===== src/rtl/uart_pkg.sv =====
// Shared definitions for the UART receive path (and later the transmit path).
// Contents:
//   rx_state_t - receiver FSM states
//   OS_MID     - oversample index at the middle of a bit (start-bit check)
//   OS_LAST    - oversample index at which data and stop bits are sampled
//   NBITS      - data bits per frame
//   baud_div() - system clocks per oversample tick
package uart_pkg;

  typedef enum logic [1:0] {
    IDLE  = 2'd0,
    START = 2'd1,
    DATA  = 2'd2,
    STOP  = 2'd3
  } rx_state_t;

  localparam logic [3:0] OS_MID  = 4'd7;
  localparam logic [3:0] OS_LAST = 4'd15;
  localparam int         NBITS   = 8;

  // Clocks per 1/16-bit tick, integer division. Callers must keep the result >= 2.
  function automatic int baud_div(input int clk_hz, input int baud);
    return clk_hz / (baud * 16);
  endfunction

endpackage


===== src/rtl/uart_baud_tick.sv =====
// Oversample tick generator.
// Ports:
//   clk   in  system clock
//   rst_n in  asynchronous reset, active low
//   clr   in  holds the counter at zero while high
//   tick  out one-cycle strobe every DIV clocks after clr is released
module uart_baud_tick #(
  parameter int DIV = 2
) (
  input  logic clk,
  input  logic rst_n,
  input  logic clr,
  output logic tick
);

  localparam int             CW   = $clog2(DIV);
  localparam logic [CW-1:0]  LAST = CW'(DIV - 1);

  logic [CW-1:0] r_cnt;

  assign tick = (r_cnt == LAST) && !clr;

  always_ff @(posedge clk or negedge rst_n) begin
    if (!rst_n) begin
      r_cnt <= '0;
    end else if (clr || tick) begin
      r_cnt <= '0;
    end else begin
      r_cnt <= r_cnt + 1'b1;
    end
  end

endmodule


===== src/rtl/uart_rx_unit.sv =====
// UART 8N1 receiver feeding operand bytes to the ID stage.
// Ports:
//   clk       in  system clock
//   rst_n     in  asynchronous reset, active low
//   UART_RX   in  raw serial line, idle high, asynchronous to clk
//   rx_data   out last accepted byte, held until the next accepted byte
//   signal    out one-cycle strobe: rx_data/flag updated this cycle
//   flag      out operand slot of rx_data (0 = operand 1, 1 = operand 2)
//   frame_err out one-cycle strobe: stop bit sampled low, byte discarded
//
// Output protocol: signal and frame_err are single-cycle strobes with no
// ready/backpressure. The consumer must capture rx_data/flag in the cycle
// signal is high; they stay stable until the next accepted byte, which comes
// at the earliest 160*DIV cycles later. The two strobes are never high together.
module uart_rx_unit
  import uart_pkg::*;
#(
  parameter int CLK_HZ = 100_000_000,
  parameter int BAUD   = 9600,
  parameter int OS     = 16
) (
  input  logic       clk,
  input  logic       rst_n,
  input  logic       UART_RX,
  output logic [7:0] rx_data,
  output logic       signal,
  output logic       flag,
  output logic       frame_err
);

  localparam int DIV = baud_div(CLK_HZ, BAUD);

  logic                    r_sync1;
  logic                    r_sync2;
  logic                    r_prev;
  rx_state_t               r_state;
  logic [$clog2(OS)-1:0]   r_os_cnt;
  logic [2:0]              r_bit_cnt;
  logic [NBITS-1:0]        r_shift;
  logic                    r_idx;
  logic [7:0]              r_rx_data;
  logic                    r_flag;
  logic                    r_signal;
  logic                    r_frame_err;

  logic w_line;
  logic w_fall;
  logic w_tick;
  logic w_tick_clr;

  assign w_line     = r_sync2;
  assign w_fall     = r_prev && !r_sync2;
  // Holding the divider cleared in IDLE makes the first tick land exactly
  // DIV cycles after start detection, so all sample points are frame-relative.
  assign w_tick_clr = (r_state == IDLE);

  uart_baud_tick #(
    .DIV (DIV)
  ) u_tick (
    .clk   (clk),
    .rst_n (rst_n),
    .clr   (w_tick_clr),
    .tick  (w_tick)
  );

  // Two-flop synchronizer plus one history flop for edge detection.
  always_ff @(posedge clk or negedge rst_n) begin
    if (!rst_n) begin
      r_sync1 <= 1'b1;
      r_sync2 <= 1'b1;
      r_prev  <= 1'b1;
    end else begin
      r_sync1 <= UART_RX;
      r_sync2 <= r_sync1;
      r_prev  <= r_sync2;
    end
  end

  always_ff @(posedge clk or negedge rst_n) begin
    if (!rst_n) begin
      r_state     <= IDLE;
      r_os_cnt    <= '0;
      r_bit_cnt   <= '0;
      r_shift     <= '0;
      r_idx       <= 1'b0;
      r_rx_data   <= 8'h00;
      r_flag      <= 1'b0;
      r_signal    <= 1'b0;
      r_frame_err <= 1'b0;
    end else begin
      r_signal    <= 1'b0;
      r_frame_err <= 1'b0;
      case (r_state)
        IDLE: begin
          // Edge-triggered: a line stuck low (break) cannot restart a frame.
          if (w_fall) begin
            r_state   <= START;
            r_os_cnt  <= '0;
            r_bit_cnt <= '0;
          end
        end
        START: begin
          if (w_tick) begin
            if (r_os_cnt == OS_MID) begin
              r_state   <= w_line ? IDLE : DATA;
              r_os_cnt  <= '0;
              r_bit_cnt <= '0;
            end else begin
              r_os_cnt <= r_os_cnt + 1'b1;
            end
          end
        end
        DATA: begin
          if (w_tick) begin
            if (r_os_cnt == OS_LAST) begin
              r_shift  <= {w_line, r_shift[NBITS-1:1]};
              r_os_cnt <= '0;
              if (r_bit_cnt == 3'(NBITS - 1)) begin
                r_state   <= STOP;
                r_bit_cnt <= '0;
              end else begin
                r_bit_cnt <= r_bit_cnt + 1'b1;
              end
            end else begin
              r_os_cnt <= r_os_cnt + 1'b1;
            end
          end
        end
        STOP: begin
          if (w_tick) begin
            if (r_os_cnt == OS_LAST) begin
              if (w_line) begin
                r_rx_data <= r_shift;
                r_flag    <= r_idx;
                r_idx     <= ~r_idx;
                r_signal  <= 1'b1;
              end else begin
                r_frame_err <= 1'b1;
              end
              r_state   <= IDLE;
              r_os_cnt  <= '0;
              r_bit_cnt <= '0;
            end else begin
              r_os_cnt <= r_os_cnt + 1'b1;
            end
          end
        end
        default: begin
          r_state <= IDLE;
        end
      endcase
    end
  end

  assign rx_data   = r_rx_data;
  assign signal    = r_signal;
  assign flag      = r_flag;
  assign frame_err = r_frame_err;

endmodule


===== config.mk =====
export PLATFORM = ihp-sg13g2
export DESIGN_NAME = uart_rx_unit
export DESIGN_NICKNAME = d
export VERILOG_FILES = /design/src/rtl/uart_pkg.sv /design/src/rtl/uart_baud_tick.sv /design/src/rtl/uart_rx_unit.sv
export SDC_FILE = /design/constraint.sdc
export NUM_CORES = 1
export LEC_CHECK = 0
export ABC_AREA = 0
export BUFFER_PORTS_ARGS = -buffer_cell sg13g2_buf_4
export CORE_AREA = 30 30 138 141
export DETAILED_ROUTE_END_ITERATION = 8
export DIE_AREA = 0 0 168 171
export HOLD_SLACK_MARGIN = 0.1
export REMOVE_ABC_BUFFERS = 1
export SLEW_MARGIN = 20
export SYNTH_ARGS = -nofsm -noshare
export SYNTH_HDL_FRONTEND = slang
export SYNTH_HIERARCHICAL = 1
export SYNTH_SLANG_ARGS = --single-unit

===== constraint.sdc =====
create_clock -name clk -period 3.9 [get_ports clk]
set_input_delay 0.195 -clock clk [delete_from_list [all_inputs] [get_ports clk]]
set_output_delay 0.195 -clock clk [all_outputs]
set_load 0.01 [all_outputs]

==> metrics.md, run 1 <==
| Metric | Value |
|---|---|
| Setup CP Type | `reg -> reg` |
| Final period util | `between 50 and 60%` |
| Register Area | `just over 0.002 mm²` |
| Routed length per instance | `approximately 23 µm` |
| Final hold vios | `0` |
| CP peak stage delay | `just under 0.3 ns` |
| Total Neg Setup Slack | `0 ns` |
| Setup Buffers After CTS | `0` |
| Row count | `29` |
| Cells along the critical path | `inv_1 -> nor4_1 -> nand2_1 -> nor2_1 -> and4_1 -> nand3_1 -> nor3_2 -> buf_1 -> mux2_1` |
| Slew headroom | `approximately 87%` |
| Leading cell type in the layout, fill and taps excluded | `dfrbpq_1` |
| Endpoints failing setup | `0` |
| TritonCTS clock tree | `built` |
| DRT antenna net count | `0` |
| DRT iter0 DRCs | `38` |
| Fill cells | `~760` |
| Register share of total power | `around 73%` |
| Max-fanout violation count | `0` |
| Crit end category | `flop` |
| DRT Metal2 WL | `roughly 2.3 mm` |
| Peak supply drop | `roughly 0.0015 V` |
| CP arrival | `2.10 ns` |
| Post-CTS Hold Buffers | `1` |
| Vias per inst | `6.18` |
| I/O pin cnt | `14` |
| Netlist cell types | `29` |
| Clock Sinks | `42` |
| Most frequent cells in the layout | `dfrbpq_1, buf_4, mux2_1` |
| Status | `completed` |
| Cell Pwr Density | `~230 mW/mm²` |
| RSZ-0062 raised after global routing | `no` |
| Die Area | `roughly 0.029 mm²` |
| Largest net degree at the start of global routing | `9` |
| Mean Syn Cell Area | `around 21 µm²` |
| Share of layout cells above drive strength 1 | `13.4%` |
| Multi-input gate area | `roughly 0.0012 mm²` |
| Metal3 wire length | `~2.1 mm` |
| Reg clk slew, reported paths | `0.04 ns` |
| Drc violations | `0` |
| N_taps | `0` |
| Fin nets | `193` |
| CTS Buf Count | `9` |
| Cell area after synthesis | `~0.0034 mm²` |
| Crit-path leading delay family | `simple AND/OR/NAND/NOR gates` |
| Worst setup SP type | `flop` |
| Switching share of power | `15.6%` |
| Setup Skew | `about 0.0025 ns` |
| Final min period | `between 1.5 and 2 ns` |
| Net Switching | `~0.13 mW` |
| DR vias | `1199` |
| Leak pwr | `about 520 nW` |
| Total Wirelength | `~4.5 mm` |
| HPWL Detailed | `approximately 3.3 mm` |
| Post-synthesis sequential area ratio | `between 60 and 70%` |
| Port Buf Inserts | `13` |
| Area delta synth->final | `10.4%` |
| First-pass GRT wire length | `roughly 7.5 mm` |
| Highest Signal Layer | `Metal4` |
| Fin Hold WS | `0.163 ns` |
| Number of global-route vias before repair | `~1300` |
| Syn Inst Count | `161` |
| Min-Delay Path Class | `in -> async` |
| H-tree depth | `3` |
| RePlAce Congestion | `between 0.4 and 0.5` |
| YS warnings | `4` |
| Drt pass-1 iters | `4` |
| Root Buffer | `buf_4` |
| # resized after CTS | `0` |
| Antenna violations before repair | `0` |
| Slew @ Worst Pin | `approximately 0.32 ns` |
| Skew-Pair Late Insertion Delay | `approximately 0.23 ns` |
| Max-slew violations | `0` |
| Req. time, crit path | `roughly 4.0 ns` |
| Commonest register cell after synthesis | `dfrbpq_1` |
| Chip Height | `171 µm` |
| Internal | `0.725 mW` |
| GRT Residual Overflow | `0` |
| Slowest cell on the critical path | `nor4_1` |
| Global-route usage over all layers | `2.33%` |
| Max Clk Rate | `roughly 500 MHz` |
| Die width | `around 170 µm` |
| Seq cells post-synth | `42` |
| Metal4 WL | `33 µm` |
| N_diodes | `0` |
| Core region area | `approximately 0.012 mm²` |
| Clk network pwr share | `21.5%` |
| Maxcap violations | `0` |
| Clock Path Buffers | `2` |
| Combinational share of power | `roughly 5.6%` |
| Initial Util | `roughly 29%` |
| WP buf/inv | `2` |
| CP max FO | `6` |
[power groups by stage]
stage               clock network [mW]  registers (mW)  logic [mW]
floorplan                            0           0.632      0.0338
global placement                     0           0.634      0.0478
detailed placement                   0           0.634      0.0482
CTS                              0.191           0.627      0.0493
global route                     0.208           0.629      0.0548
finish                           0.185           0.627      0.0483
[flip-flops by register name, summed over array words and instances (netlist names)]
name and count:
frame_err 1, r_shift 8, r_sync2 1, r_bit_cnt 3, r_prev 1, signal 1, u_tick/r_cnt 10, r_sync1 1
rx_data 8, r_idx 1, r_os_cnt 4, r_state 2, flag 1
[layer usage]
metal	vias up	track usage, %
Metal3	8	4.06
Metal4	0	0
Metal2	542	5.43
Metal5	-	0
Metal1	649	-
[final cells by class]
| type | count | share of cell area (%) |
|---|---|---|
| clock inverter | 6 | 0.871 |
| sequential | 42 | 54.9 |
| multi-input combinational | 105 | 32.2 |
| inverter | 8 | 1.16 |
| timing repair buffer | 24 | 7.41 |
| clock buffer | 9 | 3.49 |
[kinds of logic (layout without fill, tap and decap cells)]
logic type / after synthesis / in the layout / share of synthesized area (%)
simple gates: 62 / 62 / 17.5
flops: 42 / 42 / 60.6
compound gates: 17 / 17 / 5.18
mux: 16 / 16 / 8.55
buf+inv: 14 / 47 / 3.85
xor+xnor: 10 / 10 / 4.28
[path summary, 6_finish.rpt]
check / startpoint / end / slack [ns] / cells past startpoint
max reg2reg: u_tick/r_cnt[3] / rx_data[1] / 1.92 / 9
max in group asynchronous: rst_n / r_shift[6] / 3.00 / 4
max: u_tick/r_cnt[3] / rx_data[1] / 1.92 / 9
min: rst_n / u_tick/r_cnt[0] / 0.16 / 1
min reg2reg: r_sync1 / r_sync2 / 0.21 / 0
min in group clk: r_sync1 / r_sync2 / 0.21 / 0
[per-stage QoR]
stage / utilization, % / std cells / setup WS (ns) / cell area, µm² / power, mW
after global placement: 30.3 / 178 / 2.01 / 3570 / 0.682
after floorplan: - / 155 / 2.21 / 3310 / 0.666
after global routing: 31.8 / 194 / 1.75 / 3750 / 0.891
final: 31.8 / 194 / 1.92 / 3750 / 0.860
after CTS: 31.8 / 194 / 1.91 / 3750 / 0.867
after detailed placement: 30.3 / 178 / 1.94 / 3570 / 0.682
[cell usage after synthesis, types with 3 or more instances]
| library cell | number | area share [%] |
|---|---|---|
| nor4_1 | 3 | 0.96 |
| nor2b_1 | 3 | 0.80 |
| nand2b_1 | 3 | 0.80 |
| mux2_1 | 16 | 8.6 |
| o21ai_1 | 13 | 3.5 |
| inv_1 | 8 | 1.3 |
| and2_1 | 8 | 2.1 |
| nand2_1 | 14 | 3.0 |
| xnor2_1 | 5 | 2.1 |
| nand3_1 | 9 | 2.4 |
| or3_1 | 3 | 1.1 |
| nor2_1 | 6 | 1.3 |
| xor2_1 | 5 | 2.1 |
| a221oi_1 | 3 | 1.3 |
| dfrbpq_1 | 42 | 61 |
No activity file was read; power rests on OpenSTA's default activity.
==> run 2, diff against run 1 <==
--- a/config.mk
+++ b/config.mk
@@ -5,7 +5,7 @@
 export SDC_FILE = /design/constraint.sdc
 export NUM_CORES = 1
 export LEC_CHECK = 0
-export ABC_AREA = 0
+export ABC_AREA = 1
 export BUFFER_PORTS_ARGS = -buffer_cell sg13g2_buf_4
 export CORE_AREA = 30 30 138 141
 export DETAILED_ROUTE_END_ITERATION = 8
==> constraint.sdc (replaced) <==
create_clock -name clk -period 1.7 [get_ports clk]
set_input_delay 0.085 -clock clk [delete_from_list [all_inputs] [get_ports clk]]
set_output_delay 0.085 -clock clk [all_outputs]
set_load 0.01 [all_outputs]
==> run 2 against run 1 <==
Net effect:
- total power is 150% higher
- clock power is 130% higher
- worst hold slack better by 0.041 ns
- global-route usage is 0.11 points higher
- sequential power is 130% higher
- via count is 13% higher
==> metrics.md, run 2 <==
| Metric | Value |
|---|---|
| Status | `completed` |
| Maxcap violations | `0` |
| Max Clk Rate | `between 600 and 700 MHz` |
| Cell Pwr Density | `551 mW/mm²` |
| RSZ-0062 raised after global routing | `no` |
| YS warnings | `4` |
| Cell area after synthesis | `around 0.0034 mm²` |
| Final period util | `about 90%` |
| Area leader, netlist | `dfrbpq_1` |
| Setup slack after layout | `about 0.16 ns` |
| Reg2reg end | `r_bit_cnt[0]` |
| Max-fanout violation count | `0` |
| Final hold vios | `0` |
| DR vias | `around 1400` |
| TritonCTS clock tree | `built` |
| Area contributors post-synth | `dfrbpq_1, nand2_1, o21ai_1` |
| Crit path launch | `r_state[1]` |
| Fin nets | `241` |
| R2R Path Start | `r_state[1]` |
| Post-synthesis sequential area ratio | `60.6%` |
| Netlist cell types | `24` |
| Min-Delay Path Class | `reg -> reg` |
| H-tree depth | `3` |
| GRT Residual Overflow | `0` |
| N_diodes | `0` |
| Crit end category | `flop` |
| Port Buf Inserts | `13` |
| CP max FO | `8` |
| Tot Pwr | `approximately 2.1 mW` |
| Worst setup SP type | `flop` |
| Metal4 WL | `roughly 20 µm` |
| Die width | `168 µm` |
| Root Buffer | `buf_4` |
| Top cell type's share of synthesized area | `about 61%` |
| Slew headroom | `approximately nine tenths` |
| Clk network pwr share | `~20%` |
| Hold Startpoint | `r_sync1` |
| Die Area | `approximately 0.029 mm²` |
| Leading cell type in the layout, fill and taps excluded | `dfrbpq_1` |
| Number of global-route vias before repair | `approximately 1400` |
| HPWL Detailed | `~3.6 mm` |
| Max-slew violations | `0` |
| Antenna violations before repair | `0` |
| CP arrival | `1.63 ns` |
| Commonest register cell after synthesis | `dfrbpq_1` |
| Most common cell in the netlist | `dfrbpq_1` |
| Largest register by flop count | `u_tick/r_cnt` |
| I/O pin cnt | `14` |
| Leak pwr | `approximately 510 nW` |
| Max reg flops | `10` |
| Post-DP Area | `approximately 0.0036 mm²` |
| Final min period | `roughly 1.5 ns` |
| # resized after CTS | `0` |
| CTS Buf Count | `9` |
| DRT Metal2 WL | `2.54 mm` |
| Largest net degree at the start of global routing | `9` |
| Placed insts | `around 220` |
| Hold depth | `0` |
| Endpoints failing setup | `0` |
| Clock Path Buffers | `2` |
| Syn Inst Count | `~200` |
| N_taps | `0` |
| Net Switching | `just over 0.4 mW` |
| Area delta synth->final | `13.1%` |
| Share of layout cells above drive strength 1 | `15.3%` |
| Drt pass-1 iters | `4` |
| Metal3 wire length | `between 2 and 2.5 mm` |
| Post-synth top cells | `dfrbpq_1, inv_1, nand2_1` |
| FF-to-FF path depth | `9` |
| Row count | `29` |
| Fin Hold WS | `0.204 ns` |
| Slew @ Worst Pin | `0.295 ns` |
| DRT iter0 DRCs | `34` |
| RePlAce Congestion | `approximately 0.48` |
| Switching share of power | `between 10% and 20%` |
| Seq cells post-synth | `42` |
| Layout Utilization | `about a third` |
| Register share of total power | `69.5%` |
| Initial Util | `28.8%` |
| Internal | `1.70 mW` |
| Chip Height | `around 170 µm` |
| Setup CP Type | `reg -> reg` |
| Core region area | `between 0.01 and 0.015 mm²` |
| Clock Sinks | `42` |
| Skew-Pair Late Insertion Delay | `~0.22 ns` |
| Total Wirelength | `~4.7 mm` |
| Highest Signal Layer | `Metal4` |
| Setup Skew | `around 0.0025 ns` |
| Most frequent cells in the layout | `dfrbpq_1, inv_1, nand2_1` |
| Combinational share of power | `a little over a tenth` |
| DRT antenna net count | `0` |
| Drc violations | `0` |
| First-pass GRT wire length | `just under 8 mm` |
| Reg clk slew, reported paths | `around 0.040 ns` |
| Req. time, crit path | `between 1.5 and 2 ns` |
| Total Neg Setup Slack | `0 ns` |
| Global-route usage over all layers | `under 10%` |
| R2R Setup Slk | `~0.16 ns` |
| Peak supply drop | `roughly 0.0054 V` |
| Final Instance Area | `about 0.0038 mm²` |
| Vias per inst | `5.60` |
| Layout Cells excl Fill | `approximately 240` |
| WHS Endpoint | `r_sync2` |
| Routed length per instance | `19.5 µm` |
| Mean Syn Cell Area | `approximately 17 µm²` |
| Setup WS pre-CTS | `~0.15 ns` |
[run 2: cells by family (layout without fill, tap and decap cells)]
group                  Yosys count  after routing  share of synthesized area, %
AO/OA/AOI/OAI                   28             28                          7.59
XOR/XNOR                         2              2                         0.855
buffers and inverters           37             78                          6.89
flip-flops                      42             42                          60.6
multiplexers                     2              2                          1.07
AND/OR/NAND/NOR                 90             90                          23.0
[run 2: per-layer routing]
metal	vias up	track usage, %
Metal2	589	5.76
Metal3	6	4.18
Metal1	761	-
Metal4	0	0
Metal5	-	0
[run 2: worst max-delay path: stages, from the launching register on]
cell and delay [ns]:
dfrbpq_1 0.26, nor2_2 0.09, inv_1 0.05, nand4_1 0.11
nor4_1 0.28, nor2b_1 0.21, nor2_2 0.09, nor2_2 0.10
nand2_2 0.11, o21ai_1 0.11
[run 2: worst max path at each step]
stage	slack, ns	depth (start not counted)	to
after floorplan	0.16	6	flag
after global placement	0.20	7	rx_data[0]
after detailed placement	0.15	7	flag
after CTS	0.14	7	rx_data[0]
after global routing	0.00004	7	r_shift[1]
final	0.16	9	r_bit_cnt[0]
[run 2: final cells by class]
cell class / count / area, µm²
Fill cell: 774 / 7950
Sequential cell: 42 / 2060
Multi-Input combinational cell: 122 / 1100
Timing Repair Buffer: 30 / 334
Inverter: 33 / 181
Clock buffer: 9 / 131
Clock inverter: 6 / 32.7
[run 2: timing repair]
| item | CTS | global route |
|---|---|---|
| hold buffers | 2 | 0 |
| setup endpoints to repair | 0 | 4 |
| setup buffers | 0 | 2 |
| endpoints found under the hold margin | 3 | 0 |
[run 2: power groups by stage]
stage          clock network, mW  logic, mW  registers [mW]
2_1_floorplan                  0      0.171            1.48
3_3_place_gp                   0      0.220            1.49
3_5_place_dp                   0      0.221            1.49
4_1_cts                    0.440      0.225            1.47
5_1_grt                    0.483      0.258            1.48
6_report                   0.422      0.222            1.47
==> run 3, diff against run 2 <==
--- a/config.mk
+++ b/config.mk
@@ -6,7 +6,7 @@
 export NUM_CORES = 1
 export LEC_CHECK = 0
 export ABC_AREA = 1
-export BUFFER_PORTS_ARGS = -buffer_cell sg13g2_buf_4
+export BUFFER_PORTS_ARGS = -buffer_cell sg13g2_buf_2
 export CORE_AREA = 30 30 138 141
 export DETAILED_ROUTE_END_ITERATION = 8
 export DIE_AREA = 0 0 168 171
==> run 3 against run 2 <==
Net effect:
- non-clock buffer count shrank 4
- combinational power is essentially flat
- critical path type unchanged
- die area is the same
- global-route usage is essentially flat
- flip-flop and latch count is the same
- sequential power is essentially flat
- utilization shrank 0.72 points
- sequential share of layout area grew 1.2 points
==> metrics.md, run 3 (synthesis gave the netlist of run 2 again) <==
| Metric | Value |
|---|---|
| Status | `completed` |
| Metal3 GRT Util | `around 4.2%` |
| Global-route usage over all layers | `under 10%` |
| Die width | `around 170 µm` |
| Clk network pwr share | `between 20 and 25%` |
| RSZ-0062 raised after global routing | `no` |
| WP buf/inv | `1` |
| Leak pwr | `just over 500 nW` |
| Final min period | `1.51 ns` |
| CP peak stage delay | `approximately 0.26 ns` |
| DRT antenna net count | `0` |
| Combinational share of power | `about a tenth` |
| Setup WS pre-CTS | `about 0.14 ns` |
| Port Buf Inserts | `13` |
| Setup Skew | `roughly 0.0037 ns` |
| Number of global-route vias before repair | `between 1000 and 1500` |
| Total Neg Setup Slack | `0 ns` |
| N_diodes | `0` |
| Final hold vios | `0` |
| Die Area | `around 0.029 mm²` |
| Max-fanout violation count | `0` |
| Slew @ Worst Pin | `approximately 0.26 ns` |
| Chip Height | `about 170 µm` |
| Busiest grt layer | `Metal2` |
| Global routing usage on Metal2 | `5.81%` |
| Metal3 wire length | `2.18 mm` |
| Largest register by flop count | `u_tick/r_cnt` |
| Slowest cell on the critical path | `dfrbpq_1` |
| Net Switching | `roughly 0.42 mW` |
| Metal4 WL | `between 20 and 30 µm` |
| Switching share of power | `19.9%` |
| Fill cells | `approximately 770` |
| DR vias | `roughly 1300` |
| Final period util | `88.7%` |
| Cell Pwr Density | `between 500 and 600 mW/mm²` |
| Max-slew violations | `0` |
| Cells along the critical path | `nor2_2 -> inv_1 -> nand4_1 -> nor4_2 -> nor2b_1 -> nor2_2 -> nor2_2 -> nand2_2 -> o21ai_1` |
| Crit-path leading delay family | `simple AND/OR/NAND/NOR gates` |
| Routed length per instance | `between 15 and 20 µm` |
| Worst setup SP type | `flop` |
| TritonCTS clock tree | `built` |
| Setup slack after layout | `approximately 0.19 ns` |
| Min-Delay Path Class | `reg -> reg` |
| Clock Path Buffers | `2` |
| Vias per inst | `approximately 5.6` |
| HPWL Detailed | `about 3.6 mm` |
| CTS Buf Count | `9` |
| Share of layout cells above drive strength 1 | `between 10% and 20%` |
| Largest net degree at the start of global routing | `9` |
| CP max FO | `8` |
| Maxcap violations | `0` |
| Most frequent cells in the layout | `dfrbpq_1, inv_1, nand2_1` |
| Multi-input gate area | `between 0.001 and 0.0015 mm²` |
| Core region area | `around 0.012 mm²` |
| Initial Util | `28.8%` |
| Reg clk slew, reported paths | `~0.04 ns` |
| Drc violations | `0` |
| Endpoints failing setup | `0` |
| I/O pin cnt | `14` |
| Row count | `29` |
| Slew headroom | `between 80% and 90%` |
| Leading cell type in the layout, fill and taps excluded | `dfrbpq_1` |
| Antenna violations before repair | `0` |
| R2R Setup Slk | `roughly 0.19 ns` |
| DRT Metal2 WL | `around 2.5 mm` |
| Max Clk Rate | `around 660 MHz` |
| Peak supply drop | `roughly 0.0089 V` |
| GR Layer Usage Metal4 | `0%` |
| Crit-path most repeated cell | `nor2_2` |
| RePlAce Congestion | `0.479` |
| GRT Residual Overflow | `0` |
| Fin nets | `between 200 and 250` |
| Root Buffer | `buf_4` |
| CP arrival | `around 1.6 ns` |
| First-pass GRT wire length | `7.92 mm` |
| Skew-Pair Late Insertion Delay | `about 0.23 ns` |
| H-tree depth | `3` |
| Register share of total power | `slightly below 70%` |
| Crit end category | `flop` |
| Drt pass-1 iters | `4` |
| Clock Sinks | `42` |
| Max reg flops | `10` |
| N_taps | `0` |
| DRT iter0 DRCs | `49` |
| Register Area | `0.00206 mm²` |
| Setup CP Type | `reg -> reg` |
| Req. time, crit path | `between 1.5 and 2 ns` |
| Total Wirelength | `around 4.7 mm` |
| Internal | `between 1.5 and 2 mW` |
| Area delta synth->final | `10.6%` |
-- run 3: cell types whose count changed in the layout (fill, tap and decap cells not counted), sizes merged --
cell  delta
buf      -4
-- run 3: repair_timing --
action | CTS | global route
gates resized for setup | 0 | 1
setup endpoints to repair | 0 | 5
setup buffers | 0 | 0
endpoints found under the hold margin | 5 | 0
hold buffers | 2 | 0
-- run 3: final timing paths --
| path | startpoint | to | cells after the start |
|---|---|---|---|
| worst min-delay path | r_sync1 | r_sync2 | 0 |
| min in group asynchronous | rst_n | r_sync1 | 2 |
| max in group asynchronous | rst_n | r_bit_cnt[1] | 4 |
| worst min register to register | r_sync1 | r_sync2 | 0 |
| worst max register to register | r_state[1] | r_bit_cnt[1] | 9 |
| worst max-delay path | r_state[1] | r_bit_cnt[1] | 9 |
-- run 3: metrics by stage --
step	hold slack, ns	power [mW]	std cells	util (%)	area, µm²
finish	0.197	2.13	238	31.9	3760
global route	0.196	2.21	238	31.9	3760
CTS	0.198	2.14	238	31.8	3740
detailed placement	0.186	1.71	221	30.1	3550
global placement	0.185	1.70	221	30.1	3550
floorplan	0.136	1.65	197	-	3340
-- run 3: area by class of cell --
type	instances	area share [%]
sequential	42	54.8
multi-input combinational	122	29.7
timing repair buffer	26	6.33
inverter	33	4.83
clock buffer	9	3.48
clock inverter	6	0.870
-- run 3: per-layer routing --
metal / vias to the layer above / share of wire, %
Metal1: 749 / -
Metal2: 567 / 53
Metal3: 6 / 46
Metal4: 0 / 0.57
Metal5: - / 0
-- run 3: power groups by stage --
stage | combinational (mW) | sequential (mW) | clock, mW
floorplan | 0.171 | 1.48 | 0
global placement | 0.219 | 1.48 | 0
detailed placement | 0.220 | 1.49 | 0
CTS | 0.225 | 1.47 | 0.447
global route | 0.254 | 1.48 | 0.485
finish | 0.225 | 1.47 | 0.431
